**src/rtl/fetch_pkg.sv**
```systemverilog
// Shared types and constants for the instruction-fetch stage.
// Holds the fetch FSM state encoding, instruction field positions and PC constants.
// No logic; imported by fetch_unit and fetch_target_calc.
package fetch_pkg;

  typedef enum logic [2:0] {
    S_IDLE  = 3'd0,
    S_FETCH = 3'd1,
    S_WAIT  = 3'd2,
    S_VALID = 3'd3,
    S_DRAIN = 3'd4
  } t_fetch_state;

  // Instruction field positions (MIPS R/I/J formats)
  localparam int OPCODE_MSB = 31;
  localparam int OPCODE_LSB = 26;
  localparam int FUNCT_MSB  = 5;
  localparam int FUNCT_LSB  = 0;

  localparam logic [31:0] PC_STEP          = 32'd4;
  localparam logic [31:0] RESET_PC_DEFAULT = 32'h0000_0000;

endpackage

```
**src/rtl/fetch_target_calc.sv**
```systemverilog
// Next-PC candidates and decoder fields for the held instruction.
// Latency: purely combinational, zero cycles.
// Backpressure: none; the caller decides when a candidate is used.
module fetch_target_calc
  import fetch_pkg::*;
(
  input  logic [31:0] instr_i,
  input  logic [31:0] instr_pc_i,
  output logic [31:0] pc_plus4_o,
  output logic [31:0] jump_tgt_o,
  output logic [31:0] branch_tgt_o,
  output logic [5:0]  opcode_o,
  output logic [5:0]  funct_o
);

  // Sequential successor, wraps mod 2^32
  assign pc_plus4_o   = instr_pc_i + PC_STEP;

  // J-format: keep the top nibble of the successor, splice in the word index
  assign jump_tgt_o   = {pc_plus4_o[31:28], instr_i[25:0], 2'b00};

  // I-format: sign-extended word offset relative to the successor
  assign branch_tgt_o = pc_plus4_o + {{14{instr_i[15]}}, instr_i[15:0], 2'b00};

  assign opcode_o     = instr_i[OPCODE_MSB:OPCODE_LSB];
  assign funct_o      = instr_i[FUNCT_MSB:FUNCT_LSB];

endmodule

```
**src/rtl/fetch_unit.sv**
```systemverilog
// Instruction fetch: owns the PC, issues one imem read at a time, holds the result for decode.
// Latency: 3 cycles minimum per instruction (FETCH -> WAIT -> VALID) with zero-wait memory.
// Backpressure: the held instruction stays put until instr_ready; no new request is issued meanwhile.
module fetch_unit
  import fetch_pkg::*;
#(
  parameter logic [31:0] RESET_PC = RESET_PC_DEFAULT
) (
  input  logic        clk,
  input  logic        rst_n,
  output logic        imem_req,
  output logic [31:0] imem_addr,
  input  logic        imem_ready,
  input  logic        imem_rvalid,
  input  logic [31:0] imem_rdata,
  output logic        instr_valid,
  input  logic        instr_ready,
  output logic [31:0] instr,
  output logic [5:0]  opcode,
  output logic [5:0]  funct,
  output logic [31:0] instr_pc,
  input  logic        jmp,
  input  logic        branch,
  input  logic        alu_zero,
  input  logic        flush,
  input  logic [31:0] flush_pc,
  output logic [31:0] fetch_cnt
);

  t_fetch_state state_q;
  logic [31:0]  pc_q;
  logic         imem_req_q;
  logic         instr_valid_q;
  logic [31:0]  instr_q;
  logic [31:0]  instr_pc_q;
  logic [31:0]  fetch_cnt_q;

  logic [31:0]  pc_plus4;
  logic [31:0]  jump_tgt;
  logic [31:0]  branch_tgt;
  logic [31:0]  next_pc_d;

  fetch_target_calc u_target (
    .instr_i      (instr_q),
    .instr_pc_i   (instr_pc_q),
    .pc_plus4_o   (pc_plus4),
    .jump_tgt_o   (jump_tgt),
    .branch_tgt_o (branch_tgt),
    .opcode_o     (opcode),
    .funct_o      (funct)
  );

  // Next PC on accept: jump beats taken branch beats fall-through
  always_comb begin
    next_pc_d = pc_plus4;
    if (jmp) begin
      next_pc_d = jump_tgt;
    end else if (branch && alu_zero) begin
      next_pc_d = branch_tgt;
    end
  end

  // Fetch FSM with PC, held-instruction register and accept counter.
  // A flush that coincides with the owed response in WAIT/DRAIN drops that response
  // and goes straight back to FETCH, since nothing is outstanding any more.
  always_ff @(posedge clk or negedge rst_n) begin
    if (!rst_n) begin
      state_q       <= S_IDLE;
      pc_q          <= RESET_PC;
      imem_req_q    <= 1'b0;
      instr_valid_q <= 1'b0;
      instr_q       <= 32'd0;
      instr_pc_q    <= 32'd0;
      fetch_cnt_q   <= 32'd0;
    end else begin
      case (state_q)
        S_IDLE: begin
          state_q    <= S_FETCH;
          imem_req_q <= 1'b1;
        end
        S_FETCH: begin
          if (flush) begin
            pc_q <= flush_pc;
            if (imem_ready) begin
              state_q    <= S_DRAIN;
              imem_req_q <= 1'b0;
            end
          end else if (imem_ready) begin
            state_q    <= S_WAIT;
            imem_req_q <= 1'b0;
          end
        end
        S_WAIT: begin
          if (flush) begin
            pc_q <= flush_pc;
            if (imem_rvalid) begin
              state_q    <= S_FETCH;
              imem_req_q <= 1'b1;
            end else begin
              state_q <= S_DRAIN;
            end
          end else if (imem_rvalid) begin
            state_q       <= S_VALID;
            instr_q       <= imem_rdata;
            instr_pc_q    <= pc_q;
            instr_valid_q <= 1'b1;
          end
        end
        S_VALID: begin
          if (flush) begin
            pc_q          <= flush_pc;
            state_q       <= S_FETCH;
            imem_req_q    <= 1'b1;
            instr_valid_q <= 1'b0;
          end else if (instr_ready) begin
            pc_q          <= next_pc_d;
            fetch_cnt_q   <= fetch_cnt_q + 32'd1;
            state_q       <= S_FETCH;
            imem_req_q    <= 1'b1;
            instr_valid_q <= 1'b0;
          end
        end
        S_DRAIN: begin
          if (flush) begin
            pc_q <= flush_pc;
          end
          if (imem_rvalid) begin
            state_q    <= S_FETCH;
            imem_req_q <= 1'b1;
          end
        end
        default: begin
          state_q       <= S_IDLE;
          imem_req_q    <= 1'b0;
          instr_valid_q <= 1'b0;
        end
      endcase
    end
  end

  assign imem_req    = imem_req_q;
  assign imem_addr   = pc_q;
  assign instr_valid = instr_valid_q;
  assign instr       = instr_q;
  assign instr_pc    = instr_pc_q;
  assign fetch_cnt   = fetch_cnt_q;

endmodule

```
**config.mk**
```make
export PLATFORM = ihp-sg13g2
export DESIGN_NAME = fetch_unit
export DESIGN_NICKNAME = d
export VERILOG_FILES = /design/src/rtl/fetch_pkg.sv /design/src/rtl/fetch_target_calc.sv /design/src/rtl/fetch_unit.sv
export SDC_FILE = /design/constraint.sdc
export NUM_CORES = 1
export LEC_CHECK = 0
export ABC_AREA = 1
export BUFFER_PORTS_ARGS = -buffer_cell sg13g2_buf_1
export CAP_MARGIN = 10
export CORE_MARGIN = 24
export CORE_UTILIZATION = 60
export CTS_BUF_LIST = sg13g2_buf_8
export DETAILED_ROUTE_END_ITERATION = 6
export PLACE_DENSITY = 0.89
export SLEW_MARGIN = 20
export SYNTH_ARGS = -nofsm -noshare
export SYNTH_HDL_FRONTEND = slang
export SYNTH_SLANG_ARGS = --single-unit
```
**constraint.sdc**
```tcl
create_clock -name clk -period 5.1 [get_ports clk]
set_clock_uncertainty 0.05 [all_clocks]
set_input_delay 0.51 -clock clk [delete_from_list [all_inputs] [get_ports clk]]
set_output_delay 0.51 -clock clk [all_outputs]
set_load 0.1 [all_outputs]
```
==> impl_metrics.toml, run 1 <==
[placement]
hpwl_um = 26500
routabilityCongestion = 0.557
dpl_cell_area_mm2 = 0.0157
pre_cts_slack_ps = 1130
numPortBuffers = 214

[floorplan]
core_mm2 = 0.0232
floorplan.die.width_um = 202
start_util = 0.610
nWellTaps = 0
die_h_um = 202
die-area_mm2 = 0.0407
boundaryPins = 215
fp-row-count = 40

[global_route]
grt.total_usage = 0.107
grt_max_degree = 17
gr-total-overflow = 0
grt_pass1_vias = 7407
antenna_found_initial = 0
grt_pass1_wl_um = 50500

[yosys]
avgSynthCellArea_um2 = 14.7
ys_ff_latch = 133
ys.flop_type = "dfrbpq_1"
synth_area_mm2 = 0.0142
synth_cell_types = 32
yosys_warnings = 1
synthCells = 964
synth.net_count = 1037
ys_seq_area_frac = 0.460

[timing]
relSlewSlack = 0.812
setup-violations-final = 0
fin_ws_ps = 1130
period_minus_slack_ps = 3970
timing_hold_violations_final = 0
clock.fmax_ghz = 0.252
tightest_slew_ps = 472
rsz0062_at_grt = "false"
drv_fanout = 1
drv_slew = 0
hold_slack_ps = 240
tns_ps = 0
period_share = 0.778

[routing]
drtAntennaViolNets = 0
via_per_inst = 5.93
post_drt_wl_per_cell_um = 26.4
drcViolationCount = 0
drtIter0Drc = 444
first_pass_iters = 5
wirelength_um = 33000
num_vias = 7428

[pwr]
seqPwrFrac = 0.339
p_per_area_mw_per_mm2 = 372
netSwitchingFraction = 0.472
clockPowerShare = 0.167
power_uw = 6270
p_leak_uw = 0.506
comb_power_share = 0.494
power.switching_uw = 2960
vdd_drop_max_uv = 12100
p_int_uw = 3310

[flow_run]
drv_cap = 0

[outcome]
violations = "fanout limit"
status = "finished, violations left"

[final_layout]
stdcell_area_mm2 = 0.0169
final_nets = 1322
drive_gt1_frac = 0.0639
area.growth.synth_to_final_pct = 19.1
diodes = 0

[worst_setup_path]
worstSetupPathType = "reg2reg"
crit_path_start_kind = "flip-flop"
crit_path_top_delay_cell = "nand2_1"
max_stage_delay_ps = 310
critPathMostFrequentCell = "nand2_1"
cp.required_ps = 5230
r2r_end = "fetch_cnt[28]"
r2r_start = "state_q[2]"
worst_setup_path_end_kind = "flip-flop"
cp_data_arrival_time_ps = 4100
rr_worst_depth = 29
cp_max_fo = 8
rrSetupSlack_ps = 1130

[cts]
cts-htree-levels = 5
post-cts-setup-buffer-count = 0
clk_latency_ps = 310
clkTransAtPathRegs_ps = 20
cts_buffers = 49
cts_root_buffer = "buf_8"
hold_buffers = 0
cts_resized = 0
cts_num_sinks = 133
cts_tree = "done"
max-clock-path-buffers = 3

[min_path]
hold_path.class = "reg2reg"
holdPathEnd = "fetch_cnt[30]"
min-delay-start = "fetch_cnt[30]"
hold_path_depth = 1
==> per-layer routing <==
layer	wire length (um)	GRT usage	up-vias
Metal1	-	-	3822
Metal2	17200	0.273	3350
Metal3	14000	0.162	256
Metal4	1770	0.00458	0
Metal5	0	0	-
==> registers in the layout, summed over array words and instances (netlist names) <==
name	flops
imem_req	1
instr_valid	1
instr	32
fetch_cnt	32
imem_addr	32
instr_pc	32
state_q	3
==> cell usage in the layout, fill, tap and decap left out, drive strengths merged <==
master,count
mux2,16
and2,2
nand2b,22
buf,333
nor2,111
nand3b,6
nand4,6
a21oi,81
nor2b,27
a22oi,24
a221oi,8
a21o,11
and3,1
o21ai,94
xnor2,58
nor4,2
nand3,41
dfrbpq,133
xor2,20
inv,115
nand2,133
nor3,8
==> worst max-delay path: cells and delay by family, from the launching register on <==
family | cells | cell delay [ps]
flip-flops | 1 | 200
buffers and inverters | 4 | 270
AND/OR/NAND/NOR | 24 | 3220
XOR/XNOR | 1 | 100
==> Yosys cell counts, types with 18 or more instances <==
library cell | number | area share
nand3_1 | 41 | 0.026
nor2_1 | 103 | 0.053
nand2b_1 | 18 | 0.012
a21oi_1 | 81 | 0.052
o21ai_1 | 94 | 0.060
inv_1 | 105 | 0.040
buf_1 | 38 | 0.019
xnor2_1 | 58 | 0.059
a22oi_1 | 24 | 0.018
dfrbpq_1 | 133 | 0.46
nand2_1 | 125 | 0.064
nor2b_1 | 23 | 0.015
xor2_1 | 20 | 0.020
==> power groups by stage <==
| stage | combinational [uW] | clock, uW | sequential, uW |
|---|---|---|---|
| global route | 3310 | 1100 | 2160 |
| floorplan | 1330 | 0 | 3350 |
| detailed placement | 3080 | 0 | 2140 |
| CTS | 3100 | 1050 | 2130 |
| finish | 3100 | 1050 | 2120 |
| global placement | 3030 | 0 | 2120 |
==> area by class of cell <==
type / instances / area, um^2
clock inverter: 5 / 27.2
fill: 1076 / 6360
inverter: 110 / 619
timing repair buffer: 284 / 2060
clock buffer: 49 / 1160
multi-input combinational: 671 / 6490
sequential: 133 / 6520
==> logic make-up (layout without fill, tap and decap cells) <==
family / count (synthesis) / after routing / synth area share
flops: 133 / 133 / 0.460
mux: 16 / 16 / 0.0205
compound gates: 218 / 218 / 0.148
xor+xnor: 78 / 78 / 0.0799
simple gates: 359 / 359 / 0.209
buf+inv: 160 / 448 / 0.0821
==> worst max-delay path by stage <==
| stage | start | to | slack (ps) | cells past startpoint |
|---|---|---|---|---|
| global route | state_q[2] | fetch_cnt[28] | 670 | 29 |
| CTS | state_q[2] | fetch_cnt[28] | 1210 | 29 |
| detailed placement | flush | fetch_cnt[28] | 1130 | 28 |
| finish | state_q[2] | fetch_cnt[28] | 1130 | 29 |
| global placement | flush | fetch_cnt[28] | 1350 | 28 |
| floorplan | instr_pc[2] | imem_addr[31] | 1280 | 28 |
==> metrics by stage <==
stage	utilization	cells
finish	0.726	1252
global route	0.726	1252
CTS	0.726	1252
detailed placement	0.675	1198
global placement	0.675	1198
floorplan	-	964
(Power assumes the default switching activity.)
==> run 2: changes to the inputs <==
--- a/config.mk
+++ b/config.mk
@@ -9,10 +9,10 @@
 export BUFFER_PORTS_ARGS = -buffer_cell sg13g2_buf_1
 export CAP_MARGIN = 10
 export CORE_MARGIN = 24
-export CORE_UTILIZATION = 60
+export CORE_UTILIZATION = 56
 export CTS_BUF_LIST = sg13g2_buf_8
 export DETAILED_ROUTE_END_ITERATION = 6
-export PLACE_DENSITY = 0.89
+export PLACE_DENSITY = 0.84
 export SLEW_MARGIN = 20
 export SYNTH_ARGS = -nofsm -noshare
 export SYNTH_HDL_FRONTEND = slang
==> constraint.sdc (replaced) <==
create_clock -name clk -period 3.7 [get_ports clk]
set_clock_uncertainty 0.05 [all_clocks]
set_input_delay 0.37 -clock clk [delete_from_list [all_inputs] [get_ports clk]]
set_output_delay 0.37 -clock clk [all_outputs]
set_load 0.1 [all_outputs]
==> run 2 against run 1 <==
  * Worst hold slack got worse by 44 ps
  * Fmax increased by 16%
  * First-iteration DRC count decreased by 3.2%
  * The run still ends with fanout limit unresolved
  * Die area increased by 5.4%
  * Sequential power increased by 39%
  * Combinational power increased by 39%
  * Cell count increased by 2.6%
  * Largest cell class unchanged
==> impl_metrics.toml, run 2 (synthesis gave the netlist of run 1 again) <==
[timing]
period_share = 0.926
fin_ws_ps = 275
timing_hold_violations_final = 0
tightest_slew_ps = 471
relSlewSlack = 0.812
drv_slew = 0
clock.fmax_ghz = 0.292
period_minus_slack_ps = 3430
setup-violations-final = 0
drv_fanout = 1
tns_ps = 0

[worst_setup_path]
cp_max_fo = 6
worst_setup_path_end_kind = "flip-flop"
max_stage_delay_ps = 210
critical_path.top_delay_family = "simple AND/OR/NAND/NOR gates"
crit_path_top_delay_cell = "dfrbpq_2"
rr_worst_depth = 29
path_buf_inv = 1
worstSetupStartpoint = "instr_pc[3]"
cp.required_ps = 3830
rrSetupSlack_ps = 270
cp-endpoint = "imem_addr[31]"
r2r_end = "imem_addr[31]"
r2r_start = "instr_pc[3]"
cp_data_arrival_time_ps = 3550
crit_path_start_kind = "flip-flop"
cp_num_cells = 29
worstSetupPathType = "reg2reg"

[global_route]
grt_pass1_vias = 7432
grt_pass1_wl_um = 50100
gr-total-overflow = 0
grt_max_degree = 17
grt.total_usage = 0.102
antenna_found_initial = 0

[placement]
routabilityCongestion = 0.555
pre_cts_slack_ps = -2.54
dpl_cell_area_mm2 = 0.0157
numPortBuffers = 214
hpwl_um = 26900

[pwr]
p_per_area_mw_per_mm2 = 507
p_leak_uw = 0.571
vdd_drop_max_uv = 6910

[routing]
drcViolationCount = 0
wirelength_um = 33800
num_vias = 7453
wl_metal3_um = 14900
post_drt_wl_per_cell_um = 26.3
drtIter0Drc = 430
first_pass_iters = 5
drtAntennaViolNets = 0
via_per_inst = 5.80
wl_metal4_um = 1210
wl_metal2_um = 17700

[floorplan]
core_mm2 = 0.0246
nWellTaps = 0
start_util = 0.575
die-area_mm2 = 0.0429
boundaryPins = 215
fp-row-count = 41
floorplan.die.width_um = 207
die_h_um = 207

[final_layout]
final_util = 0.696
diodes = 0
layout_common_cells = "314 x buf_1, 129 x dfrbpq_1, 123 x nand2_1"
mostFrequentLayoutCell = "buf_1"
area.growth.synth_to_final_pct = 21.0
stdcell_area_mm2 = 0.0171
final_nets = 1353
drive_gt1_frac = 0.0716

[outcome]
violations = "fanout limit"
status = "finished, violations left"

[cts]
cts-htree-levels = 5
cts_root_buffer = "buf_8"
max-clock-path-buffers = 3
hold_buffers = 0
cts_num_sinks = 133
cts_buffers = 49
clkTransAtPathRegs_ps = 20
cts_tree = "done"
clk_latency_ps = 300

[flow_run]
drv_cap = 0

[min_path]
hold_path.class = "in2reg"
-- run 2: area by class of cell --
type	count	area [um^2]
clock buffers	49	1160
inverters	110	619
repair buffers	315	2290
clock inverters	7	38.1
flip-flops and latches	133	6520
multi-input cells	671	6520
fillers	1182	7480
-- run 2: timing repair --
action,CTS,global route
gates resized for setup,0,7
pin swaps,1,10
endpoints found under the setup margin,2,12
setup buffers,2,25
-- run 2: worst reg2reg max path: cells and delay by family (launching register included) --
family,cells,stage delay [ps]
and+or+nand+nor,26,2600
xor gates and xnor gates,2,320
DFF,1,210
buffers and inverters,1,120
-- run 2: power by group --
part	switching [uW]	internal (uW)	total, uW
Sequential	266	2670	2940
Combinational	3360	954	4310
Clock	471	972	1440
Total	4100	4600	8690
-- run 2: how the worst min path moves through the flow --
| stage | depth (start not counted) | slack (ps) | to | from |
|---|---|---|---|---|
| final | 3 | 200 | instr[5] | imem_rdata[5] |
| after global routing | 2 | 160 | instr[27] | imem_rdata[27] |
| after CTS | 3 | 180 | instr[24] | imem_rdata[24] |
| after detailed placement | 1 | 230 | fetch_cnt[30] | fetch_cnt[30] |
| after global placement | 1 | 220 | fetch_cnt[31] | fetch_cnt[31] |
| after floorplan | 2 | 250 | state_q[2] | state_q[2] |
-- run 2: metrics by stage --
| step | total power [uW] | hold WS, ps | instances |
|---|---|---|---|
| finish | 8690 | 195 | 1285 |
| global route | 9080 | 158 | 1285 |
| CTS | 8660 | 177 | 1260 |
| detailed placement | 7200 | 230 | 1202 |
| global placement | 7120 | 219 | 1202 |
| floorplan | 6460 | 252 | 964 |
-- run 2: layer usage --
metal | vias up | global-route usage | share of wire
Metal4 | 0 | 0.00114 | 0.036
Metal2 | 3372 | 0.250 | 0.52
Metal3 | 199 | 0.166 | 0.44
Metal1 | 3882 | - | -
Metal5 | - | 0 | 0
==> run 3: changes to the inputs <==
--- a/config.mk
+++ b/config.mk
@@ -9,10 +9,10 @@
 export BUFFER_PORTS_ARGS = -buffer_cell sg13g2_buf_1
 export CAP_MARGIN = 10
 export CORE_MARGIN = 24
-export CORE_UTILIZATION = 56
+export CORE_UTILIZATION = 60
 export CTS_BUF_LIST = sg13g2_buf_8
 export DETAILED_ROUTE_END_ITERATION = 6
-export PLACE_DENSITY = 0.84
+export PLACE_DENSITY = 0.89
 export SLEW_MARGIN = 20
 export SYNTH_ARGS = -nofsm -noshare
 export SYNTH_HDL_FRONTEND = slang
==> constraint.sdc (replaced) <==
create_clock -name clk -period 4 [get_ports clk]
set_clock_uncertainty 0.05 [all_clocks]
set_input_delay 0.4 -clock clk [delete_from_list [all_inputs] [get_ports clk]]
set_output_delay 0.4 -clock clk [all_outputs]
set_load 0.1 [all_outputs]
==> run 3 against run 2 <==
  * The run still ends with fanout limit unresolved
  * Die area down 5.1%
  * Cell count down 1.2%
  * Largest cell class unchanged
  * Combinational power down 7.7%
  * Via count up 1.1%
  * Clock-buffer cell count unchanged
  * Setup slack better by 22 ps
==> impl_metrics.toml, run 3 (synthesis gave the netlist of run 1 again) <==
[timing]
period_minus_slack_ps = 3700
rsz0062_at_grt = "true"
relSlewSlack = 0.814
setup-violations-final = 0
clock.fmax_ghz = 0.270
tightest_slew_ps = 466
fin_ws_ps = 297
timing_hold_violations_final = 0
drv_fanout = 1
hold_slack_ps = 219
period_share = 0.926
drv_slew = 0

[worst_setup_path]
crit_path_start_kind = "flip-flop"
cp.required_ps = 4140
crit_path_top_delay_cell = "dfrbpq_1"
path_buf_inv = 2
worstSetupPathType = "reg2reg"
rrSetupSlack_ps = 300
critical_path.top_delay_family = "simple AND/OR/NAND/NOR gates"
cp_data_arrival_time_ps = 3840
max_stage_delay_ps = 250
cp_max_fo = 8
worst_setup_path_end_kind = "flip-flop"

[placement]
routabilityCongestion = 0.558
numPortBuffers = 214
dpl_cell_area_mm2 = 0.0157
hpwl_um = 27300
pre_cts_slack_ps = 98.2

[routing]
via_per_inst = 5.94
wl_metal4_um = 1280
drtAntennaViolNets = 0
num_vias = 7535
wirelength_um = 34300
post_drt_wl_per_cell_um = 27.0
wl_metal2_um = 18200
drtIter0Drc = 456
drcViolationCount = 0
wl_metal3_um = 14800
first_pass_iters = 4

[floorplan]
core_mm2 = 0.0232
boundaryPins = 215
fp-row-count = 40
die-area_mm2 = 0.0407
floorplan.die.width_um = 202
die_h_um = 202
nWellTaps = 0
start_util = 0.610

[outcome]
violations = "fanout limit"
status = "finished, violations left"

[cts]
cts-htree-levels = 5
clkTransAtPathRegs_ps = 30
hold_buffers = 0
cts_tree = "done"
max-clock-path-buffers = 3
cts_root_buffer = "buf_8"
cts_num_sinks = 133
cts_buffers = 49
clk_latency_ps = 310

[final_layout]
final_nets = 1339
drive_gt1_frac = 0.0670
layout_common_cells = "299 x buf_1, 133 x dfrbpq_1, 123 x nand2_1"
area.growth.synth_to_final_pct = 20.1
stdcell_area_mm2 = 0.0170
mostFrequentLayoutCell = "buf_1"
diodes = 0
multi_input_area_mm2 = 0.00650
seq_area_mm2 = 0.00652
fillCellCount = 1043

[pwr]
power_uw = 8040
p_per_area_mw_per_mm2 = 473
p_leak_uw = 0.502
vdd_drop_max_uv = 6770

[global_route]
grt_pass1_vias = 7466
grt.total_usage = 0.111
grt_pass1_wl_um = 52200
grt_max_degree = 17
antenna_found_initial = 0
gr-total-overflow = 0

[flow_run]
drv_cap = 0

[min_path]
hold_path.class = "in2reg"
## run 3: where the power goes
part	switching [uW]	internal, uW
clock	446	898
sequential	254	2470
combinational	3110	866
total	3810	4230
## run 3: path summary, 6_finish.rpt
check,start,endpoint,depth (start not counted)
worst max register to register,instr_pc[2],imem_addr[31],30
worst min register to register,fetch_cnt[28],fetch_cnt[28],1
worst min-delay path,imem_rdata[15],instr[15],3
min in group asynchronous,rst_n,fetch_cnt[13],1
worst max-delay path,instr_pc[2],imem_addr[31],30
max in group asynchronous,rst_n,instr_pc[9],5
## run 3: repair_timing
action / 4_1_cts / 5_1_grt
setup buffers: 0 / 15
endpoints found under the setup margin: 0 / 11
gates resized for setup: 0 / 3
## run 3: layout make-up
cell class,instances,area share
clock buffers,49,0.0679
repair buffers,301,0.129
inverters,110,0.0364
flip-flops and latches,133,0.383
clock inverters,5,0.00160
multi-input cells,671,0.382
## run 3: through the flow
step / TNS [ps] / utilization / std cells
after floorplan: 0 / - / 964
after global routing: -66.1 / 0.732 / 1269
after CTS: 0 / 0.727 / 1254
final: 0 / 0.732 / 1269
after global placement: 0 / 0.676 / 1200
after detailed placement: 0 / 0.676 / 1200
## run 3: per-layer routing
metal,up-vias,global-route usage,share of wire
Metal5,-,0,0.0014
Metal4,2,0.00351,0.037
Metal3,207,0.171,0.43
Metal2,3468,0.280,0.53
Metal1,3858,-,-
## run 3: worst min-delay path: stages
cell,delay (ps)
buf_1,50
nor2_1,60
a21oi_1,40
